This design was run with modified .lib files in place of the original ASAP7 PDK's. Gate delays, capacitances and power were changed (see the excerpt below), so these are not the results of the original ASAP7. The PDK's .lef, .gds and wire RC files are unchanged.

**src/rtl/nmt_mem_arbiter.sv**
```systemverilog
// nmt_mem_arbiter: round-robin arbiter of N_PORTS NMT devices onto BIGMEM's single port, one transaction at a time.
// Optional macro NMT_ARB_STATS_EN adds stat_grants, per-port saturating 16-bit accepted-request counters.
module nmt_mem_arbiter #(
  parameter int N_PORTS = 4,
  parameter int DW      = 32,
  parameter int CW      = 2
) (
  input  logic                  clk_t,
  input  logic                  rst_n,
  input  logic [N_PORTS-1:0]    req_valid,
  output logic [N_PORTS-1:0]    req_ready,
  input  logic [N_PORTS*DW-1:0] req_alu,
  input  logic [N_PORTS*DW-1:0] req_reg2,
  input  logic [N_PORTS*CW-1:0] req_cmd,
  output logic [N_PORTS-1:0]    rsp_valid,
  input  logic [N_PORTS-1:0]    rsp_ready,
  output logic [DW-1:0]         rsp_data,
  output logic                  mem_valid,
  input  logic                  mem_ready,
  output logic                  mem_we,
  output logic [DW-1:0]         mem_addr,
  output logic [DW-1:0]         mem_wdata,
  input  logic                  mem_rvalid,
  input  logic [DW-1:0]         mem_rdata
`ifdef NMT_ARB_STATS_EN
  ,
  output logic [N_PORTS*16-1:0] stat_grants
`endif
);

  localparam int GW = $clog2(N_PORTS);
  localparam logic [CW-1:0] CMD_NOP   = CW'(0);
  localparam logic [CW-1:0] CMD_STORE = CW'(2);

  typedef enum logic [1:0] {S_IDLE, S_ISSUE, S_WAIT, S_RESP} state_t;

  state_t        r_state, w_next;
  logic [GW-1:0] r_last, w_gnt, w_idx;
  logic          w_hit, w_accept, w_hs, w_rd;
  logic [CW-1:0] r_cmd, w_cmd;
  logic [DW-1:0] r_addr, r_wdata, r_data;

  // Round-robin search starting just after the last granted port
  always_comb begin
    w_hit = 1'b0;
    w_gnt = '0;
    w_idx = '0;
    for (int k = 1; k <= N_PORTS; k++) begin
      w_idx = GW'((int'(r_last) + k) % N_PORTS);
      if (!w_hit && req_valid[w_idx]) begin
        w_hit = 1'b1;
        w_gnt = w_idx;
      end
    end
  end

  assign w_cmd    = req_cmd[int'(w_gnt)*CW +: CW];
  assign w_accept = (r_state == S_IDLE) && w_hit && rst_n;
  assign w_hs     = (r_state == S_ISSUE) && mem_ready;
  assign w_rd     = (r_cmd != CMD_STORE);

  always_comb begin
    w_next    = r_state;
    req_ready = '0;
    rsp_valid = '0;
    rsp_data  = '0;
    mem_valid = 1'b0;
    mem_we    = 1'b0;
    mem_addr  = '0;
    mem_wdata = '0;
    case (r_state)
      S_IDLE: begin
        if (w_accept) begin
          req_ready[w_gnt] = 1'b1;
          w_next = (w_cmd == CMD_NOP) ? S_RESP : S_ISSUE;
        end
      end
      S_ISSUE: begin
        mem_valid = 1'b1;
        mem_we    = !w_rd;
        mem_addr  = r_addr;
        mem_wdata = r_wdata;
        // Read data arriving in the handshake cycle skips WAIT
        if (mem_ready) w_next = (!w_rd || mem_rvalid) ? S_RESP : S_WAIT;
      end
      S_WAIT: begin
        if (mem_rvalid) w_next = S_RESP;
      end
      S_RESP: begin
        rsp_valid[r_last] = 1'b1;
        rsp_data          = r_data;
        if (rsp_ready[r_last]) w_next = S_IDLE;
      end
      default: w_next = S_IDLE;
    endcase
  end

  always_ff @(posedge clk_t) begin
    if (!rst_n) begin
      r_state <= S_IDLE;
      r_last  <= GW'(N_PORTS - 1);
    end else begin
      r_state <= w_next;
      if (w_accept) r_last <= w_gnt;
    end
  end

  // Request payload and response data; outputs are gated by state, so no reset needed
  always_ff @(posedge clk_t) begin
    if (w_accept) begin
      r_addr  <= req_alu[int'(w_gnt)*DW +: DW];
      r_wdata <= req_reg2[int'(w_gnt)*DW +: DW];
      r_cmd   <= w_cmd;
      r_data  <= '0;
    end else if (mem_rvalid && w_rd && (w_hs || (r_state == S_WAIT))) begin
      r_data <= mem_rdata;
    end
  end

`ifdef NMT_ARB_STATS_EN
  logic [15:0] r_stat [N_PORTS];

  always_ff @(posedge clk_t) begin
    if (!rst_n) begin
      for (int i = 0; i < N_PORTS; i++) r_stat[i] <= '0;
    end else begin
      for (int i = 0; i < N_PORTS; i++)
        if (req_ready[i] && (r_stat[i] != 16'hFFFF)) r_stat[i] <= r_stat[i] + 16'd1;
    end
  end

  always_comb begin
    stat_grants = '0;
    for (int i = 0; i < N_PORTS; i++) stat_grants[i*16 +: 16] = r_stat[i];
  end
`endif

endmodule

```
**config.mk**
```make
export PLATFORM = asap7
export DESIGN_NAME = nmt_mem_arbiter
export DESIGN_NICKNAME = d
export VERILOG_FILES = /design/src/rtl/nmt_mem_arbiter.sv
export SDC_FILE = /design/constraint.sdc
export NUM_CORES = 1
export LEC_CHECK = 0
export BUFFER_PORTS_ARGS = -buffer_cell BUFx3_ASAP7_75t_R
export CORE_MARGIN = 2
export CORE_UTILIZATION = 47
export CORNER = TC
export CTS_CLUSTER_DIAMETER = 20
export DETAILED_ROUTE_END_ITERATION = 10
export GPL_TIMING_DRIVEN = 0
export PLACE_DENSITY = 0.87
export SETUP_SLACK_MARGIN = 5.0
export SYNTH_ARGS = -nofsm -noshare
export SYNTH_HDL_FRONTEND = slang
export SYNTH_SLANG_ARGS = --single-unit
export TC_NLDM_LIB_FILES = /design/modified/asap7sc7p5t_AO_RVT_TT_nldm_211120.lib /design/modified/asap7sc7p5t_INVBUF_RVT_TT_nldm_220122.lib /design/modified/asap7sc7p5t_OA_RVT_TT_nldm_211120.lib /design/modified/asap7sc7p5t_SIMPLE_RVT_TT_nldm_211120.lib /design/modified/asap7sc7p5t_SEQ_RVT_TT_nldm_220123.lib
export TNS_END_PERCENT = 50
```
**constraint.sdc**
```tcl
# times in ps, capacitances in fF
create_clock -name clk_t -period 660 [get_ports clk_t]
set_clock_uncertainty 10 [all_clocks]
set_input_delay 132 -clock clk_t [delete_from_list [all_inputs] [get_ports clk_t]]
set_output_delay 132 -clock clk_t [all_outputs]
set_load 5 [all_outputs]
```
**asap7_excerpts/config.mk**
```make
# Excerpt of asap7/config.mk
# A value set with ?= is a default, which the design's own settings replace.
export DONT_USE_CELLS          = *x1p*_ASAP7* *xp*_ASAP7*
export DONT_USE_CELLS          += SDF* ICG*
export IO_PLACER_H             ?= M4
export IO_PLACER_V             ?= M5
export PLACE_DENSITY ?= 0.60
export MIN_ROUTING_LAYER       ?= M2
export MIN_CLK_ROUTING_LAYER   ?= M4
export MAX_ROUTING_LAYER       ?= M7
```
**asap7_excerpts/tech.lef**
```lef
# Excerpt of asap7/lef/asap7_tech_1x_201209.lef
LAYER M2
  TYPE ROUTING ;
  DIRECTION HORIZONTAL ;
  WIDTH 0.018 ;
  PITCH 0.045 0.036 ;
END M2
LAYER M3
  TYPE ROUTING ;
  DIRECTION VERTICAL ;
  PITCH 0.036 ;
  WIDTH 0.018 ;
END M3
LAYER M4
  TYPE ROUTING ;
  DIRECTION HORIZONTAL ;
  PITCH 0.048 ;
  WIDTH 0.024 ;
END M4
LAYER M5
  TYPE ROUTING ;
  DIRECTION VERTICAL ;
  PITCH 0.048 ;
  WIDTH 0.024 ;
END M5
LAYER M6
  TYPE ROUTING ;
  DIRECTION HORIZONTAL ;
  PITCH 0.064 ;
  WIDTH 0.032 ;
END M6
LAYER M7
  TYPE ROUTING ;
  DIRECTION VERTICAL ;
  PITCH 0.064 ;
  WIDTH 0.032 ;
  TYPE ROUTING ;
  DIRECTION VERTICAL ;
END M7
# Excerpt of asap7/lef/asap7sc7p5t_28_R_1x_220121a.lef
SITE asap7sc7p5t
  CLASS CORE ;
  SIZE 0.054 BY 0.270 ;
END asap7sc7p5t
```
**asap7_excerpts/setRC.tcl**
```tcl
# Excerpt of asap7/setRC.tcl
# kohm/um and fF/um, for estimates until the routed wires are extracted.
set_layer_rc -layer M2 -resistance 4.62311E-02 -capacitance 1.84542E-01
set_layer_rc -layer M3 -resistance 3.63251E-02 -capacitance 1.53955E-01
set_layer_rc -layer M4 -resistance 2.03083E-02 -capacitance 1.89434E-01
set_layer_rc -layer M5 -resistance 1.93005E-02 -capacitance 1.71593E-01
set_layer_rc -layer M6 -resistance 1.18619E-02 -capacitance 1.76146E-01
set_layer_rc -layer M7 -resistance 1.25311E-02 -capacitance 1.47030E-01
set_wire_rc -signal -resistance 3.23151E-02 -capacitance 1.73323E-01
set_wire_rc -clock -resistance 5.13971E-02 -capacitance 1.44549E-01
```
**asap7_excerpts/modified/cells.lib**
```liberty
/* Modified .lib (not the original ASAP7 values) */
/* Excerpt of the modified library that the flow read. It holds, for a selection of cell families,
   the type with the most instances after synthesis (run 1). It also covers part of the worst setup
   path after synthesis (run 1). Some of that path's arcs have their delay table, with only the
   index points near the path's slews and loads. Of an arc's conditions, only those that set its
   delay on the path are kept. The other tables are samples, cut to their first index points. All
   files have the units and conditions of the first. Everything else is left out. */
/* /design/modified/asap7sc7p5t_AO_RVT_TT_nldm_211120.lib (modified) */
library (asap7sc7p5t_AO_RVT_TT_nldm_211120) {
  delay_model : table_lookup;
  capacitive_load_unit (1,ff);
  leakage_power_unit : "1pW";
  time_unit : "1ps";
  voltage_unit : "1V";
  input_threshold_pct_fall : 50;
  input_threshold_pct_rise : 50;
  nom_voltage : 0.7;
  output_threshold_pct_fall : 50;
  output_threshold_pct_rise : 50;
  slew_lower_threshold_pct_fall : 10;
  slew_lower_threshold_pct_rise : 10;
  slew_upper_threshold_pct_fall : 90;
  slew_upper_threshold_pct_rise : 90;
  lu_table_template (delay_template_7x7_x1) {
    variable_1 : input_net_transition;
    variable_2 : total_output_net_capacitance;
  }
  power_lut_template (power_template_7x7_x1) {
    variable_1 : input_transition_time;
    variable_2 : total_output_net_capacitance;
  }
  cell (AO21x1_ASAP7_75t_R) {
    area : 0.08748;
    leakage_power () {
      value : 84.9331;
    }
    pin (Y) {
      direction : output;
      function : "(A1 * A2) + (B)";
      internal_power () {
        related_pin : "B";
        when : "(!A1 * !A2)";
        rise_power (power_template_7x7_x1) {
          index_1 ("5, 10, 20");
          index_2 ("0.72, 1.44, 2.88");
          values ( \
            "0.0808576, 0.0841008, 0.086756", \
            "0.0775296, 0.0805896, 0.0833424", \
            "0.0742688, 0.0768478, 0.0803216" \
          );
        }
      }
    }
    pin (A1) {
      direction : input;
      capacitance : 0.483742;
    }
    pin (A2) {
      direction : input;
      capacitance : 0.495917;
    }
    pin (B) {
      direction : input;
      capacitance : 0.496541;
    }
  }
  cell (AO221x1_ASAP7_75t_R) {
    area : 0.1458;
    pin (Y) {
      direction : output;
      function : "(A1 * A2) + (B1 * B2) + (C)";
      timing () {
        related_pin : "A1";
        timing_sense : positive_unate;
        timing_type : combinational;
        when : "(A2 * !B1 * !B2 * !C)";
        cell_rise (delay_template_7x7_x1) {
          index_1 ("10, 20");
          index_2 ("0.72, 1.44");
          values ( \
            "42.0078, 47.5991", \
            "46.8842, 52.4965" \
          );
        }
      }
    }
    pin (A1) {
      direction : input;
      capacitance : 0.410562;
    }
    pin (A2) {
      direction : input;
      capacitance : 0.380717;
    }
    pin (B1) {
      direction : input;
      capacitance : 0.450517;
    }
    pin (B2) {
      direction : input;
      capacitance : 0.42191;
    }
    pin (C) {
      direction : input;
      capacitance : 0.419042;
    }
  }
}
/* /design/modified/asap7sc7p5t_INVBUF_RVT_TT_nldm_220122.lib (modified) */
library (asap7sc7p5t_INVBUF_RVT_TT_nldm_211120) {
  lu_table_template (delay_template_7x7_x1) {
    variable_1 : input_net_transition;
    variable_2 : total_output_net_capacitance;
  }
  cell (BUFx2_ASAP7_75t_R) {
    area : 0.0729;
    leakage_power () {
      value : 103.684;
    }
    pin (Y) {
      direction : output;
      function : "A";
    }
    pin (A) {
      direction : input;
      capacitance : 0.432766;
    }
  }
  cell (BUFx3_ASAP7_75t_R) {
    area : 0.08748;
    pin (Y) {
      direction : output;
      function : "A";
      timing () {
        related_pin : "A";
        timing_sense : positive_unate;
        timing_type : combinational;
        cell_rise (delay_template_7x7_x1) {
          index_1 ("5, 10, 20");
          index_2 ("1.44, 2.88, 5.76, 11.52");
          values ( \
            "27.758, 32.1148, 39.7554, 54.0108", \
            "30.9655, 35.3006, 42.9365, 57.2079", \
            "36.9227, 41.2148, 48.7994, 62.9178" \
          );
        }
      }
    }
    pin (A) {
      direction : input;
      capacitance : 0.509968;
    }
  }
  cell (INVx1_ASAP7_75t_R) {
    area : 0.04374;
    leakage_power () {
      value : 42.4618;
    }
    pin (Y) {
      direction : output;
      function : "!A";
      timing () {
        related_pin : "A";
        timing_sense : negative_unate;
        timing_type : combinational;
        cell_rise (delay_template_7x7_x1) {
          index_1 ("5, 10, 20");
          index_2 ("0.72, 1.44");
          values ( \
            "9.18651, 13.0889", \
            "11.5701, 15.4491", \
            "15.419, 20.3072" \
          );
        }
      }
    }
    pin (A) {
      direction : input;
      capacitance : 0.440149;
    }
  }
}
/* /design/modified/asap7sc7p5t_OA_RVT_TT_nldm_211120.lib (modified) */
library (asap7sc7p5t_OA_RVT_TT_nldm_211120) {
  lu_table_template (delay_template_7x7_x1) {
    variable_1 : input_net_transition;
    variable_2 : total_output_net_capacitance;
  }
  cell (OA211x2_ASAP7_75t_R) {
    area : 0.11664;
    leakage_power () {
      value : 125.172;
    }
    pin (Y) {
      direction : output;
      function : "(A1 * B * C) + (A2 * B * C)";
      timing () {
        related_pin : "A1";
        timing_sense : positive_unate;
        timing_type : combinational;
        cell_rise (delay_template_7x7_x1) {
          index_1 ("5, 10, 20");
          index_2 ("1.44, 2.88, 5.76");
          values ( \
            "33.6035, 38.9513, 47.88", \
            "35.4033, 40.7578, 49.676", \
            "39.3567, 44.6919, 53.5838" \
          );
        }
      }
    }
    pin (A1) {
      direction : input;
      capacitance : 0.512497;
    }
    pin (A2) {
      direction : input;
      capacitance : 0.542753;
    }
    pin (B) {
      direction : input;
      capacitance : 0.413503;
    }
    pin (C) {
      direction : input;
      capacitance : 0.424677;
    }
  }
}
/* /design/modified/asap7sc7p5t_SIMPLE_RVT_TT_nldm_211120.lib (modified) */
library (asap7sc7p5t_SIMPLE_RVT_TT_nldm_211120) {
  lu_table_template (delay_template_7x7_x1) {
    variable_1 : input_net_transition;
    variable_2 : total_output_net_capacitance;
  }
  power_lut_template (power_template_7x7_x1) {
    variable_1 : input_transition_time;
    variable_2 : total_output_net_capacitance;
  }
  cell (AND2x2_ASAP7_75t_R) {
    area : 0.08748;
    leakage_power () {
      value : 100.357;
    }
    pin (Y) {
      direction : output;
      function : "(A * B)";
      internal_power () {
        related_pin : "B";
        rise_power (power_template_7x7_x1) {
          index_1 ("5, 10");
          index_2 ("1.44, 2.88, 5.76");
          values ( \
            "0.131323, 0.137268, 0.143356", \
            "0.128786, 0.134666, 0.140894" \
          );
        }
      }
    }
    pin (A) {
      direction : input;
      capacitance : 0.391494;
    }
    pin (B) {
      direction : input;
      capacitance : 0.426321;
    }
  }
  cell (AND3x1_ASAP7_75t_R) {
    area : 0.08748;
    pin (Y) {
      direction : output;
      function : "(A * B * C)";
      timing () {
        related_pin : "B";
        timing_sense : positive_unate;
        timing_type : combinational;
        cell_rise (delay_template_7x7_x1) {
          index_1 ("20, 40, 80");
          index_2 ("2.88, 5.76, 11.52");
          values ( \
            "50.7671, 67.1894, 98.9832", \
            "56.4932, 73.0142, 104.821", \
            "64.8133, 81.583, 113.712" \
          );
        }
      }
    }
    pin (A) {
      direction : input;
      capacitance : 0.477702;
    }
    pin (B) {
      direction : input;
      capacitance : 0.447942;
    }
    pin (C) {
      direction : input;
      capacitance : 0.447355;
    }
  }
  cell (NAND2x1_ASAP7_75t_R) {
    area : 0.08748;
    leakage_power () {
      value : 79.3749;
    }
    pin (Y) {
      direction : output;
      function : "(!A) + (!B)";
      timing () {
        related_pin : "A";
        timing_sense : negative_unate;
        timing_type : combinational;
        cell_rise (delay_template_7x7_x1) {
          index_1 ("5, 10");
          index_2 ("0.72, 1.44");
          values ( \
            "18.2637, 23.4807", \
            "21.2828, 26.671" \
          );
        }
      }
    }
    pin (A) {
      direction : input;
      capacitance : 0.851557;
    }
    pin (B) {
      direction : input;
      capacitance : 0.851685;
    }
  }
  cell (NOR2x1_ASAP7_75t_R) {
    area : 0.08748;
    leakage_power () {
      value : 54.1614;
    }
    pin (Y) {
      direction : output;
      function : "(!A * !B)";
      timing () {
        related_pin : "A";
        timing_sense : negative_unate;
        timing_type : combinational;
        cell_rise (delay_template_7x7_x1) {
          index_1 ("5, 10, 20");
          index_2 ("0.72, 1.44");
          values ( \
            "17.2828, 22.5074", \
            "20.0828, 25.3486", \
            "24.5283, 30.3878" \
          );
        }
      }
    }
    pin (A) {
      direction : input;
      capacitance : 0.690938;
    }
    pin (B) {
      direction : input;
      capacitance : 0.701854;
    }
  }
  cell (OR3x1_ASAP7_75t_R) {
    area : 0.08748;
    leakage_power () {
      value : 51.369;
    }
    pin (Y) {
      direction : output;
      function : "(A) + (B) + (C)";
      timing () {
        related_pin : "A";
        timing_sense : positive_unate;
        timing_type : combinational;
        cell_rise (delay_template_7x7_x1) {
          index_1 ("5, 10, 20");
          index_2 ("0.72, 1.44, 2.88");
          values ( \
            "16.2317, 19.9653, 27.0605", \
            "18.2761, 22.0026, 29.109", \
            "21.7836, 25.5191, 32.6333" \
          );
        }
      }
    }
    pin (A) {
      direction : input;
      capacitance : 0.408141;
    }
    pin (B) {
      direction : input;
      capacitance : 0.381613;
    }
    pin (C) {
      direction : input;
      capacitance : 0.38181;
    }
  }
}
/* /design/modified/asap7sc7p5t_SEQ_RVT_TT_nldm_220123.lib (modified) */
library (asap7sc7p5t_SEQ_RVT_TT_nldm_220123) {
  lu_table_template (delay_template_7x7) {
    variable_1 : input_net_transition;
    variable_2 : total_output_net_capacitance;
  }
  power_lut_template (passive_power_template_7x1) {
    variable_1 : input_transition_time;
  }
  cell (DFFHQNx1_ASAP7_75t_R) {
    area : 0.2916;
    leakage_power () {
      value : 170.005;
    }
    pin (QN) {
      direction : output;
      function : "IQN";
      timing () {
        related_pin : "CLK";
        timing_sense : non_unate;
        timing_type : rising_edge;
        cell_rise (delay_template_7x7) {
          index_1 ("5, 10");
          index_2 ("0.72, 1.44, 2.88");
          values ( \
            "71.735, 79.1905, 91.3332", \
            "74.3753, 81.8392, 93.9845" \
          );
        }
      }
    }
    pin (CLK) {
      direction : input;
      capacitance : 0.446252;
      internal_power () {
        when : "(!D * !QN)";
        fall_power (passive_power_template_7x1) {
          index_1 ("5, 10, 20");
          values ( \
            "0.390209, 0.387875, 0.383864" \
          );
        }
      }
    }
    pin (D) {
      direction : input;
      capacitance : 0.525293;
    }
    ff (IQN,IQNN) {
      clocked_on : "CLK";
      next_state : "!D";
    }
  }
}
```
The following results are with the modified .lib, not the original.
## Word-level counts from Yosys, hierarchy flattened

Cells that the tools add are included.

- Reductions and logical operators: 19
- Shift operators: 3
- Add/sub/neg operators: 4
- $lt $le $gt $ge: 8
- Multiplexer cells: 37
- Equality and inequality tests: 8

Operators with widths:

| operator | number |
|---|---|
| $shiftx A128 B8 Y32 | 2 |
| $mux W32 | 3 |
| $lt A2 B3 Y1 const B | 6 |
| $mux W2 | 9 |
| $mux W1 | 14 |
| $mux W4 | 3 |
| $bmux W1 S2 | 5 |
| $logic_and A1 B1 Y1 | 10 |
| $ne A2 B2 Y1 const B | 5 |
| $pmux W2 S4 | 1 |
| $shiftx A8 B4 Y2 | 1 |
| $add A2 B1 Y2 const B | 2 |
| $add A2 B2 Y2 const B | 2 |
| $demux W1 S2 | 2 |
| $eq A2 B2 Y1 const B | 2 |
| $ge A2 B1 Y1 const B | 2 |
| $logic_not A1 Y1 | 4 |
| $logic_not A2 Y1 | 2 |
| $reduce_and A4 Y1 | 1 |
| $eq A2 B1 Y1 const B | 1 |
| $logic_or A1 B1 Y1 | 2 |

- Word-level logic and storage cells: 85
- Output and inout port bits: 106
- Input port bits: 308
- Register bits: 102

## Logic depth before layout (Yosys ltp)

Gate-level depths: netlist (run 1).

- Depth in word-level cells: 19
- Gate-level depth with buffers: 10
- Depth with buffers taken out: 7

## Worst setup path before layout (run 1)

OpenSTA, ideal clock, no wires.

- Kind: input -> output
- From: in req_valid[0]
- To: out req_ready[1]
- Stages on the path: 7
- Data required time: 518.0 ps
- Data arrival time: 426.4 ps
- Buffers on the path: 3
- Path slack: 91.6 ps
- Cells stage by stage: INVx1 > AO221x1 > AO21x2 > BUFx6f > BUFx12f > BUFx3 > AND3x1

- Word-level cells in the longest chain between the ends: 18
- Elaborated cells on any way between the ends: 31
- Classes of those cells: order compare: 2; mux: 20; reduce/logical: 9

Ends and longest elaborated chain:

| element | line | RTL |
|---|---|---|
| from (decl) | 10 | `input logic [N_PORTS-1:0] req_valid,` |
| $bmux W1 S2 | 50 | `if (!w_hit && req_valid[w_idx]) begin` |
| $mux W1 (implied by the code) | 50 |  |
| $mux W1 | 50 |  |
| $logic_not A1 Y1 | 50 |  |
| $logic_and A1 B1 Y1 | 50 |  |
| $mux W1 | 50 |  |
| $logic_not A1 Y1 | 50 |  |
| $logic_and A1 B1 Y1 | 50 |  |
| (+2 left out) | -- |  |
| $logic_and A1 B1 Y1 | 50 |  |
| $mux W2 | 50 |  |
| $lt A2 B3 Y1 (implied by the code) or $ge A2 B1 Y1 (tied branches) | 74 | `req_ready[w_gnt] = 1'b1;` |
| $logic_and A1 B1 Y1 (implied by the code) | 74 |  |
| $mux W1 (implied by the code) | 74 |  |
| $demux W1 S2 | 74 |  |
| $mux W4 (*) | 73 | `if (w_accept) begin` |
| $mux W4 (*) | 71 | `case (r_state)` |
| to (decl) | 11 | `output logic [N_PORTS-1:0] req_ready,` |

Mark *: on every way between the ends. The rest lies on a longest branch, timed or not. The select of a mux whose other input is x is not followed.

## Worst setup path after layout (run 1)

- From: reg r_last[0]
- To: out req_ready[3]

- Word-level cells in the longest chain between the ends: 19
- Elaborated cells on any way between the ends: 35
- Classes of those cells: add/sub: 4; order compare: 2; mux: 20; reduce/logical: 9

Ends and longest elaborated chain:

| element | line | RTL |
|---|---|---|
| from (decl) | 38 | `logic [GW-1:0] r_last, w_gnt, w_idx;` |
| from (signal assigned) | 101 | `r_last <= GW'(N_PORTS - 1);` |
| from (signal assigned) | 104 | `if (w_accept) r_last <= w_gnt;` |
| $add A2 B1 Y2 | 49 | `w_idx = GW'((int'(r_last) + k) % N_PORTS);` |
| $bmux W1 S2 | 50 |  |
| $mux W1 (implied by the code) | 50 |  |
| $mux W1 | 50 |  |
| $logic_not A1 Y1 | 50 |  |
| $logic_and A1 B1 Y1 | 50 |  |
| $mux W1 | 50 |  |
| $logic_not A1 Y1 | 50 |  |
| (+3 left out) | -- |  |
| $logic_and A1 B1 Y1 | 50 |  |
| $mux W2 | 50 |  |
| $lt A2 B3 Y1 (implied by the code) or $ge A2 B1 Y1 (tied branches) | 74 |  |
| $logic_and A1 B1 Y1 (implied by the code) | 74 |  |
| $mux W1 (implied by the code) | 74 |  |
| $demux W1 S2 | 74 |  |
| $mux W4 (*) | 73 |  |
| $mux W4 (*) | 71 |  |

Marked as above.

## Use of the excerpt's cells after synthesis (run 1)

Instances and area:

| library cell | number | total area (um^2) |
|---|---|---|
| AND2x2 | 136 | 11.897 |
| AO21x1 | 123 | 10.760 |
| DFFHQNx1 | 102 | 29.743 |
| AND3x1 | 84 | 7.348 |
| INVx1 | 73 | 3.193 |
| OA211x2 | 69 | 8.048 |
| BUFx2 | 65 | 4.738 |
| NAND2x1 | 39 | 3.412 |
| OR3x1 | 39 | 3.412 |
| NOR2x1 | 37 | 3.237 |
| BUFx3 | 10 | 0.875 |
| AO221x1 | 3 | 0.437 |
| other types (15) | 63 | 9.594 |
| total | 843 | 96.695 |

## Worst setup path after synthesis (run 1), arc by arc

OpenSTA, ideal clock, no wires.

- Kind: input -> output
- Input arrival: 132.0 ps

Arcs:

| library cell | timing arc | edge in and out | input slew (ps) | fanout | load capacitance (fF) | arc delay (ps) |
|---|---|---|---|---|---|---|
| INVx1 | A -> Y | fall -> rise | 0.0 | 2 | 0.83 | 7.4 |
| AO221x1 | A1 -> Y | rise -> rise | 11.7 | 2 | 1.34 | 47.6 |
| AO21x2 | A2 -> Y | rise -> rise | 28.4 | 5 | 2.80 | 46.6 |
| BUFx6f | A -> Y | rise -> rise | 27.4 | 10 | 5.98 | 43.7 |
| BUFx12f | A -> Y | rise -> rise | 24.5 | 10 | 4.84 | 37.8 |
| BUFx3 | A -> Y | rise -> rise | 16.4 | 10 | 4.91 | 44.4 |
| AND3x1 | B -> Y | rise -> rise | 33.8 | 1 | 5.00 | 66.9 |

- Data arrival time: 426.3 ps
- Data required time: 518.0 ps
- Path slack: 91.6 ps

The following results are with the modified .lib, not the original.
==> results of run 1 <==
==> per-stage QoR <==
step / power [mW] / utilization [%]
floorplan: 0.902 / -
global placement: 1.07 / 67.9
detailed placement: 1.08 / 67.9
CTS: 1.18 / 69.7
global route: 1.23 / 70.1
finish: 1.19 / 70.1
==> power breakdown <==
part | switching (mW) | internal, mW
Sequential | 0.0345 | 0.241
Combinational | 0.411 | 0.419
Clock | 0.0576 | 0.0237
==> worst min path at each step <==
stage                                from                      end  slack, ps
CTS                                 rst_n  r_state[1]$_SDFFE_PN0P_         21
global placement     r_wdata[6]$_DFFE_PP_     r_wdata[6]$_DFFE_PP_         90
floorplan            r_wdata[0]$_DFFE_PP_     r_wdata[0]$_DFFE_PP_         88
detailed placement  r_wdata[15]$_DFFE_PP_    r_wdata[15]$_DFFE_PP_         90
finish                              rst_n  r_state[1]$_SDFFE_PN0P_         25
global route                        rst_n  r_state[1]$_SDFFE_PN0P_         15
==> layout by cell type, fill, tap and decap left out, types with 31 or more instances in the layout <==
cell type	Yosys	final
NAND2x1	39	39
OR3x1	39	38
NOR2x1	37	37
AND3x1	84	80
AO222x2	31	31
OA211x2	69	69
BUFx2	65	44
BUFx3	10	437
AO21x1	123	123
DFFHQNx1	102	102
AND2x2	136	136
INVx1	73	75
==> registers in the layout, indices dropped and copies added, names as in the netlist <==
| register | flops |
|---|---|
| r_addr | 32 |
| r_data | 32 |
| r_wdata | 32 |
| r_cmd | 2 |
| r_last | 2 |
| r_state | 2 |
==> cell type report <==
type | instances | area (µm²) | area share (%)
buffer | 76 | 7.52 | 5.36
clock inverter | 7 | 0.467 | 0.333
clock buffer | 9 | 0.919 | 0.655
sequential | 102 | 29.7 | 21.2
tap | 104 | 3.03 | 2.16
timing repair buffer | 433 | 38.4 | 27.4
multi-input combinational | 584 | 56.9 | 40.6
inverter | 74 | 3.25 | 2.32
==> timing repair <==
item                                    in CTS  in global routing
pin swaps                                    5                  4
resized for setup                           49                 18
endpoints found under the setup margin      94                 92
cloned                                       0                  3
setup buffers                               15                  2
==> routing by layer <==
| layer | up-vias | wire, µm |
|---|---|---|
| M7 | - | 0 |
| M6 | 0 | 0 |
| M3 | 877 | 1560 |
| M5 | 2 | 397 |
| M2 | 4938 | 1180 |
| M4 | 247 | 720 |
| M1 | 3792 | - |
==> kinds of logic (layout without fill, tap and decap cells) <==
| logic type | after synthesis | in the layout | share of synthesized area, % |
|---|---|---|---|
| and+or+nand+nor | 342 | 342 | 31.1 |
| buffers and inverters | 157 | 599 | 10.8 |
| DFF | 102 | 102 | 30.8 |
| AOI/OAI and AO/OA | 242 | 242 | 27.3 |
==> flow_summary.json, run 1 <==
{
  "reg2reg_to": "r_state[1]$_SDFFE_PN0P_",
  "die_h_um": 18.3,
  "ios": 414,
  "place_inst": 1360,
  "dp_slack_ps": -7.83,
  "reg2reg_slack_ps": 52,
  "maxCapViolations": 0,
  "nFillCells": 1188,
  "synth_top_area_share_pct": 30.8,
  "cp-startpoint": "r_last[0]$_SDFFE_PN1P_",
  "dr.first_iter.drc_count": 162,
  "drive_gt1_share_pct": 60.7,
  "use_m2_pct": 23.9,
  "ant_nets": 0,
  "clockBufferDepth": 2,
  "syn_area_um2": 96.7,
  "fin_crit_ps": 660,
  "fin_hold_ws_ps": 24.6,
  "finish.net_count": 1588,
  "synth_seq_cells": 102,
  "cts_buffers": 9,
  "synth_commonest_cells": "AND2x2, AO21x1, DFFHQNx1",
  "finalSetupViolations": 0,
  "hpwl_um": 3230,
  "port_buffers": 413,
  "critPathTopFamily": "buffers and inverters",
  "crit_buf_inv": 3,
  "clkTransAtPathRegs_ps": 56,
  "cp.depth": 6,
  "worst_pin_slew_ps": 104,
  "r2r_cells": 10,
  "die_w_um": 18.3,
  "grt_use_m3_pct": 22.9,
  "hold_class": "in2reg",
  "grt_pass1_vias": 9380,
  "timing.final.ws_setup_ps": 0.398,
  "hold_buffers": 0,
  "grt_util_m4_pct": 10.6,
  "async_flop_share_pct": 0,
  "grt_max_degree": 21,
  "busiest_layer": "M2",
  "rr_startpoint": "r_last[0]$_SDFFE_PN1P_",
  "clock_sinks": 102,
  "wl_per_cell_um": 2.78,
  "netlist_instances": 843,
  "root_buffer": "BUFx4",
  "finalWirelength_um": 3860,
  "synthDistinctLibCells": 27,
  "drcViolationCount": 0,
  "synthesis.nets": 1151,
  "clkLatencyLatePin_ps": 126,
  "drv_slew": 0,
  "vias": 9856,
  "crit_fanout": 4,
  "crit_path_top_delay_cell": "DFFHQNx1",
  "syn_avg_cell_area_um2": 0.115,
  "stdcell_area_um2": 140,
  "crit_chain": "BUFx6f, AO221x1, AO21x2, BUFx3, AND3x4, BUFx12f",
  "crit_path_max_incr_delay_ps": 101,
  "instances_no_fill": 1389,
  "rsz0062_at_grt": "yes",
  "fmax_mhz": 1520,
  "drt_pass1_iterations": 4,
  "cp.arrival_ps": 518,
  "yosysWarnings": 1,
  "maxSlewHeadroom_pct": 67.4,
  "period_share_pct": 99.9,
  "holdPathStages": 2,
  "core_area_um2": 200,
  "ys.flop_type": "DFFHQNx1",
  "startpoint_type": "flop",
  "required_ps": 518,
  "status": "complete, no violations",
  "grt_pass1_wl_um": 5460,
  "crit_type": "reg2out",
  "grt_usage_pct": 13.1,
  "power_density_nw_per_um2": 8470,
  "h-tree-depth": 3,
  "gr-total-overflow": 0,
  "rows": 52,
  "die_area_um2": 336,
  "diodes": 0,
  "p_leak_nw": 104,
  "yosysMostFrequentCell": "AND2x2",
  "peakVddDrop_mv": 2.64,
  "crit_end": "req_ready[3]",
  "start_util_pct": 48.3,
  "seq_area_frac_synth_pct": 30.8,
  "finalHoldViolCount": 0,
  "setup_tns_ps": 0,
  "cts_tree": "built",
  "synth_area_leaders": "DFFHQNx1, AND2x2, AO21x1",
  "critPathCaptureType": "output pin",
  "avgViaCountPerCell": 7.10,
  "placed_cell_area_um2": 136,
  "synth_area_leader_cell": "DFFHQNx1",
  "gp_congestion": 0.599,
  "synthToLayoutAreaGrowth_pct": 45.0
}
Power figures use the tool's default switching activity.
==> run 2: changes to the inputs <==
--- a/config.mk
+++ b/config.mk
@@ -13,5 +13,5 @@
 export DETAILED_ROUTE_END_ITERATION = 10
 export GPL_TIMING_DRIVEN = 0
-export PLACE_DENSITY = 0.87
+export PLACE_DENSITY_LB_ADDON = 0.1
 export SETUP_SLACK_MARGIN = 5.0
 export SYNTH_ARGS = -nofsm -noshare
--- a/constraint.sdc
+++ b/constraint.sdc
@@ -4,3 +4,3 @@
 set_input_delay 132 -clock clk_t [delete_from_list [all_inputs] [get_ports clk_t]]
 set_output_delay 132 -clock clk_t [all_outputs]
-set_load 5 [all_outputs]
+set_load 0.5 [all_outputs]
The following results are with the modified .lib, not the original.
==> run 2 against run 1 <==
Sequential power barely moved. Global-route usage down 0.68 points. Maximum frequency up 1.7%. Sequential cell count stayed put. Final cell count stayed put. Critical path depth increased by 1. Via count is 1.6% lower. Hold slack worse by 4.1 ps. Combinational power shrank 10%. Clock power up 23%. Critical path type unchanged. Largest cell class unchanged.
==> flow_summary.json, run 2 (synthesis results as in run 1) <==
{
  "grt_max_degree": 20,
  "reg2reg_slack_ps": 67,
  "diodes": 0,
  "startpoint_type": "flop",
  "status": "complete, no violations",
  "clkTransAtPathRegs_ps": 63,
  "final_cell_mix": "BUFx3, AND2x2, AO21x1",
  "root_buffer": "BUFx4",
  "finish.net_count": 1588,
  "power_density_nw_per_um2": 7970,
  "crit_type": "reg2out",
  "gr-total-overflow": 0,
  "synthToLayoutAreaGrowth_pct": 45.6,
  "dr.first_iter.drc_count": 212,
  "p_leak_nw": 103,
  "cp.arrival_ps": 507,
  "rr_startpoint": "r_last[1]$_SDFFE_PN1P_",
  "maxSlewHeadroom_pct": 70.8,
  "finalHoldViolCount": 0,
  "cts_tree": "built",
  "maxCapViolations": 0,
  "grt_usage_pct": 12.5,
  "worst_pin_slew_ps": 93.4,
  "drt_pass1_iterations": 3,
  "die_h_um": 18.3,
  "r2r_cells": 10,
  "final_common_cell": "BUFx3",
  "place_inst": 1360,
  "peakVddDrop_mv": 2.24,
  "ant_nets": 0,
  "clkLatencyLatePin_ps": 126,
  "hpwl_um": 3030,
  "crit_buf_inv": 4,
  "die_area_um2": 336,
  "finalWirelength_um": 3660,
  "clock_sinks": 102,
  "holdCritStartpoint": "mem_rdata[29]",
  "crit_path_max_incr_delay_ps": 97,
  "clockBufferDepth": 2,
  "finalSetupViolations": 0,
  "holdPathStages": 2,
  "drive_gt1_share_pct": 60.8,
  "reg2reg_to": "r_wdata[4]$_DFFE_PP_",
  "required_ps": 518,
  "die_w_um": 18.3,
  "rsz0062_at_grt": "yes",
  "hold_buffers": 0,
  "period_share_pct": 98.3,
  "cts_buffers": 9,
  "critPathCaptureType": "output pin",
  "avgViaCountPerCell": 6.99,
  "h-tree-depth": 3,
  "critPathTopFamily": "buffers and inverters",
  "nFillCells": 1180,
  "wl_per_cell_um": 2.64,
  "crit_chain": "BUFx6f, INVx4, AO221x1, AOI21x1, BUFx12f, AND3x1, BUFx3",
  "grt_pass1_vias": 9088,
  "holdPathEnd": "r_data[29]$_SDFFE_PP0P_",
  "crit_fanout": 8,
  "ios": 414,
  "fin_crit_ps": 649,
  "crit_path_top_delay_cell": "DFFHQNx1",
  "drv_slew": 0,
  "reg_top3": "r_addr (32), r_data (32), r_wdata (32)",
  "vias": 9703,
  "hold_class": "in2reg",
  "port_buffers": 413,
  "fin_hold_ws_ps": 20.5,
  "grt_pass1_wl_um": 5260,
  "fmax_mhz": 1540,
  "start_util_pct": 48.3,
  "gp_congestion": 0.594,
  "core_area_um2": 200,
  "rows": 52,
  "drcViolationCount": 0,
  "instances_no_fill": 1389
}
-- run 2: cell count changes in the layout (fill, tap and decap cells not counted), moves of 2 or more --
cell	before	now
BUFx6f	17	7
BUFx4f	6	3
INVx2	2	0
AND3x2	3	1
INVx1	75	73
BUFx3	437	447
BUFx2	44	47
CKINVDCx5p33	0	2
INVx3	3	0
CKINVDCx8	0	2
-- run 2: how the worst max path moves through the flow --
stage / to / depth (start not counted) / slack (ps) / startpoint
after global routing: req_ready[0] / 7 / -6 / r_last[1]$_SDFFE_PN1P_
after global placement: req_ready[1] / 9 / 16 / req_valid[0]
after detailed placement: req_ready[1] / 9 / 14 / req_valid[0]
final: req_ready[0] / 7 / 11 / r_last[1]$_SDFFE_PN1P_
after CTS: req_ready[1] / 7 / -14 / r_last[0]$_SDFFE_PN1P_
after floorplan: req_ready[1] / 7 / 120 / req_valid[0]
-- run 2: final cells by class --
cell class | count | area [µm²] | area share (%)
inverter | 74 | 3.28 | 2.33
multi-input combinational | 584 | 56.8 | 40.4
buffer | 75 | 7.10 | 5.04
timing repair buffer | 434 | 38.0 | 27.0
tap | 104 | 3.03 | 2.15
clock buffer | 9 | 0.919 | 0.652
sequential | 102 | 29.8 | 21.1
clock inverter | 7 | 1.92 | 1.37
-- run 2: through the flow --
stage | worst slack (ps) | power, mW | utilization [%] | setup TNS, ps | area [µm²]
after CTS | -13.8 | 1.11 | 69.6 | -35.4 | 139
after global placement | 16.1 | 0.998 | 67.9 | 0 | 136
final | 11.3 | 1.12 | 70.4 | 0 | 141
after floorplan | 120 | 0.831 | - | 0 | 96.7
after global routing | -5.93 | 1.17 | 70.4 | -8.15 | 141
after detailed placement | 13.6 | 1.00 | 67.9 | 0 | 136
-- run 2: worst reg2reg max path: cells and delay by family, from the launching register on --
family	cells	stage delay, ps
buffers and inverters	5	259
AO/OA/AOI/OAI	4	160
flip-flops	1	97
AND/OR/NAND/NOR	1	47
-- run 2: power breakdown --
part           total, mW  leakage [nW]  internal [mW]  switching [mW]
Sequential         0.276          17.3          0.242          0.0343
Combinational      0.746          84.1          0.412           0.334
Clock              0.100          1.89         0.0312          0.0688
Total               1.12           103          0.685           0.438
-- run 2: repair_timing --
item / 4_1_cts / 5_1_grt
setup buffers: 9 / 9
setup endpoints to repair: 94 / 94
endpoints found under the hold margin: 0 / 0
cloned: 0 / 3
pin swaps: 3 / 6
resized for setup: 21 / 18
-- run 2: metal layers --
layer	vias to the layer above	wire length [µm]	track usage, %
M1	3793	-	-
M2	4806	1180	23.8
M3	830	1480	21.6
M4	270	598	8.49
M5	2	402	8.30
M6	2	0	0
M7	-	0	0
==> run 3: changes to the inputs <==
- CORE_UTILIZATION: 47 -> 48
- CTS_BUF_LIST: unset -> BUFx4_ASAP7_75t_R BUFx8_ASAP7_75t_R
The following results are with the modified .lib, not the original.
==> run 3 against run 2 <==
Combinational power increased by 0.7%. Non-clock buffer count up 2. Final cell count did not move. Maximum frequency shrank 0.35%. Critical path depth is the same. Via count is 0.91% higher. Hold slack worse by 4.8 ps. First-iteration DRC count rose by 16%. Core utilization rose by 2.3 points. Global-route usage is 0.30 points higher.
==> flow_summary.json, run 3 (synthesis results as in run 1) <==
{
  "h-tree-depth": 3,
  "crit_fanout": 4,
  "status": "complete, no violations",
  "die_area_um2": 331,
  "peakVddDrop_mv": 2.53,
  "gr-total-overflow": 0,
  "reg_top3": "r_addr (32), r_data (32), r_wdata (32)",
  "port_buffers": 413,
  "start_util_pct": 49.8,
  "root_buffer": "BUFx4",
  "wl_per_cell_um": 2.67,
  "p_leak_nw": 104,
  "grt_use_m3_pct": 22.6,
  "clkLatencyLatePin_ps": 130,
  "finalHoldViolCount": 0,
  "use_m2_pct": 24.0,
  "rows": 51,
  "cp.arrival_ps": 509,
  "synthToLayoutAreaGrowth_pct": 45.9,
  "diodes": 0,
  "drcViolationCount": 0,
  "cts_tree": "built",
  "grt_max_degree": 21,
  "wl_m3_um": 1490,
  "die_w_um": 18.2,
  "worst_pin_slew_ps": 98.4,
  "hpwl_um": 3050,
  "grt_util_m4_pct": 8.40,
  "hold_buffers": 0,
  "gp_congestion": 0.585,
  "clock_sinks": 102,
  "required_ps": 518,
  "fin_crit_ps": 651,
  "grt_pass1_vias": 9167,
  "power_density_nw_per_um2": 8000,
  "finalSetupViolations": 0,
  "crit_type": "reg2out",
  "dr.first_iter.drc_count": 245,
  "drive_gt1_share_pct": 60.9,
  "wl_m2_um": 1170,
  "critPathCaptureType": "output pin",
  "ios": 414,
  "busiest_layer": "M2",
  "die_h_um": 18.2,
  "maxCapViolations": 0,
  "period_share_pct": 98.6,
  "vias": 9791,
  "finish.net_count": 1590,
  "dr_wl_m4_um": 620,
  "fin_hold_ws_ps": 15.7,
  "final_cell_mix": "BUFx3, AND2x2, AO21x1",
  "startpoint_type": "flop",
  "fmax_mhz": 1540,
  "drt_pass1_iterations": 4,
  "clockBufferDepth": 2,
  "clkTransAtPathRegs_ps": 59,
  "grt_pass1_wl_um": 5190,
  "core_area_um2": 194,
  "finalWirelength_um": 3710,
  "drv_slew": 0,
  "maxSlewHeadroom_pct": 69.2,
  "final_common_cell": "BUFx3",
  "grt_usage_pct": 12.7,
  "final_util_pct": 72.7,
  "hold_class": "in2reg",
  "cts_buffers": 9,
  "avgViaCountPerCell": 7.05,
  "ant_nets": 0,
  "rsz0062_at_grt": "yes"
}
run 3: changes by cell type in the layout (fill, tap and decap cells not counted), sizes merged:
cell     before  now
BUF         518  520
CKINVDC       5    4
INV          76   77
run 3: what timing repair did:
item                                    CTS  global route
endpoints found under the setup margin   94            94
setup buffers                            12             7
cloned                                    0             4
pin swaps                                 4             2
gates resized for setup                  31            23
run 3: worst max-delay path, stage by stage (launching register included):
cell and delay (ps):
DFFHQNx1 99, BUFx6f 49, NAND2x1 24, OA211x2 44, NOR3x2 39, AND3x4 55
BUFx6f 37, BUFx3 33
run 3: path summary, 6_finish.rpt:
path                          start                       to  slack [ps]  depth (start not counted)
max          r_last[0]$_SDFFE_PN1P_             req_ready[2]           9                          7
min                           rst_n  r_state[1]$_SDFFE_PN0P_          16                          2
max reg2reg  r_last[1]$_SDFFE_PN1P_      r_addr[3]$_DFFE_PP_          64                         10
min reg2reg   r_wdata[11]$_DFFE_PP_    r_wdata[11]$_DFFE_PP_          90                          2
run 3: layer usage:
metal | vias up | part of all wire, %
M3 | 846 | 40
M4 | 264 | 17
M1 | 3796 | -
M7 | - | 0
M5 | 0 | 12
M6 | 0 | 0
M2 | 4885 | 32
run 3: power by group:
group	switching (mW)	total, mW	internal (mW)
Combinational	0.336	0.751	0.415
Clock	0.0691	0.100	0.0313
Sequential	0.0355	0.277	0.242
Total	0.440	1.13	0.689
run 3: cell type report:
class / instances / area [µm²]
Multi-Input combinational cell: 584 / 56.9
Timing Repair Buffer: 436 / 38.3
Clock buffer: 9 / 0.919
Sequential cell: 102 / 29.8
Fill cell: 1133 / 53.0
Tap cell: 102 / 2.97
Inverter: 74 / 3.28
Buffer: 75 / 7.26
Clock inverter: 7 / 1.74
run 3: per-stage QoR:
stage                     total power [mW]  TNS (ps)  worst slack, ps  area, µm²  instances
after detailed placement              1.00         0             13.9        136       1358
after floorplan                      0.831         0              120       96.7        843
after global placement               0.996         0             15.0        136       1358
after global routing                  1.18     -6.72            -6.72        141       1389
after CTS                             1.11    -0.123           -0.123        140       1381
final                                 1.13         0             8.96        141       1389
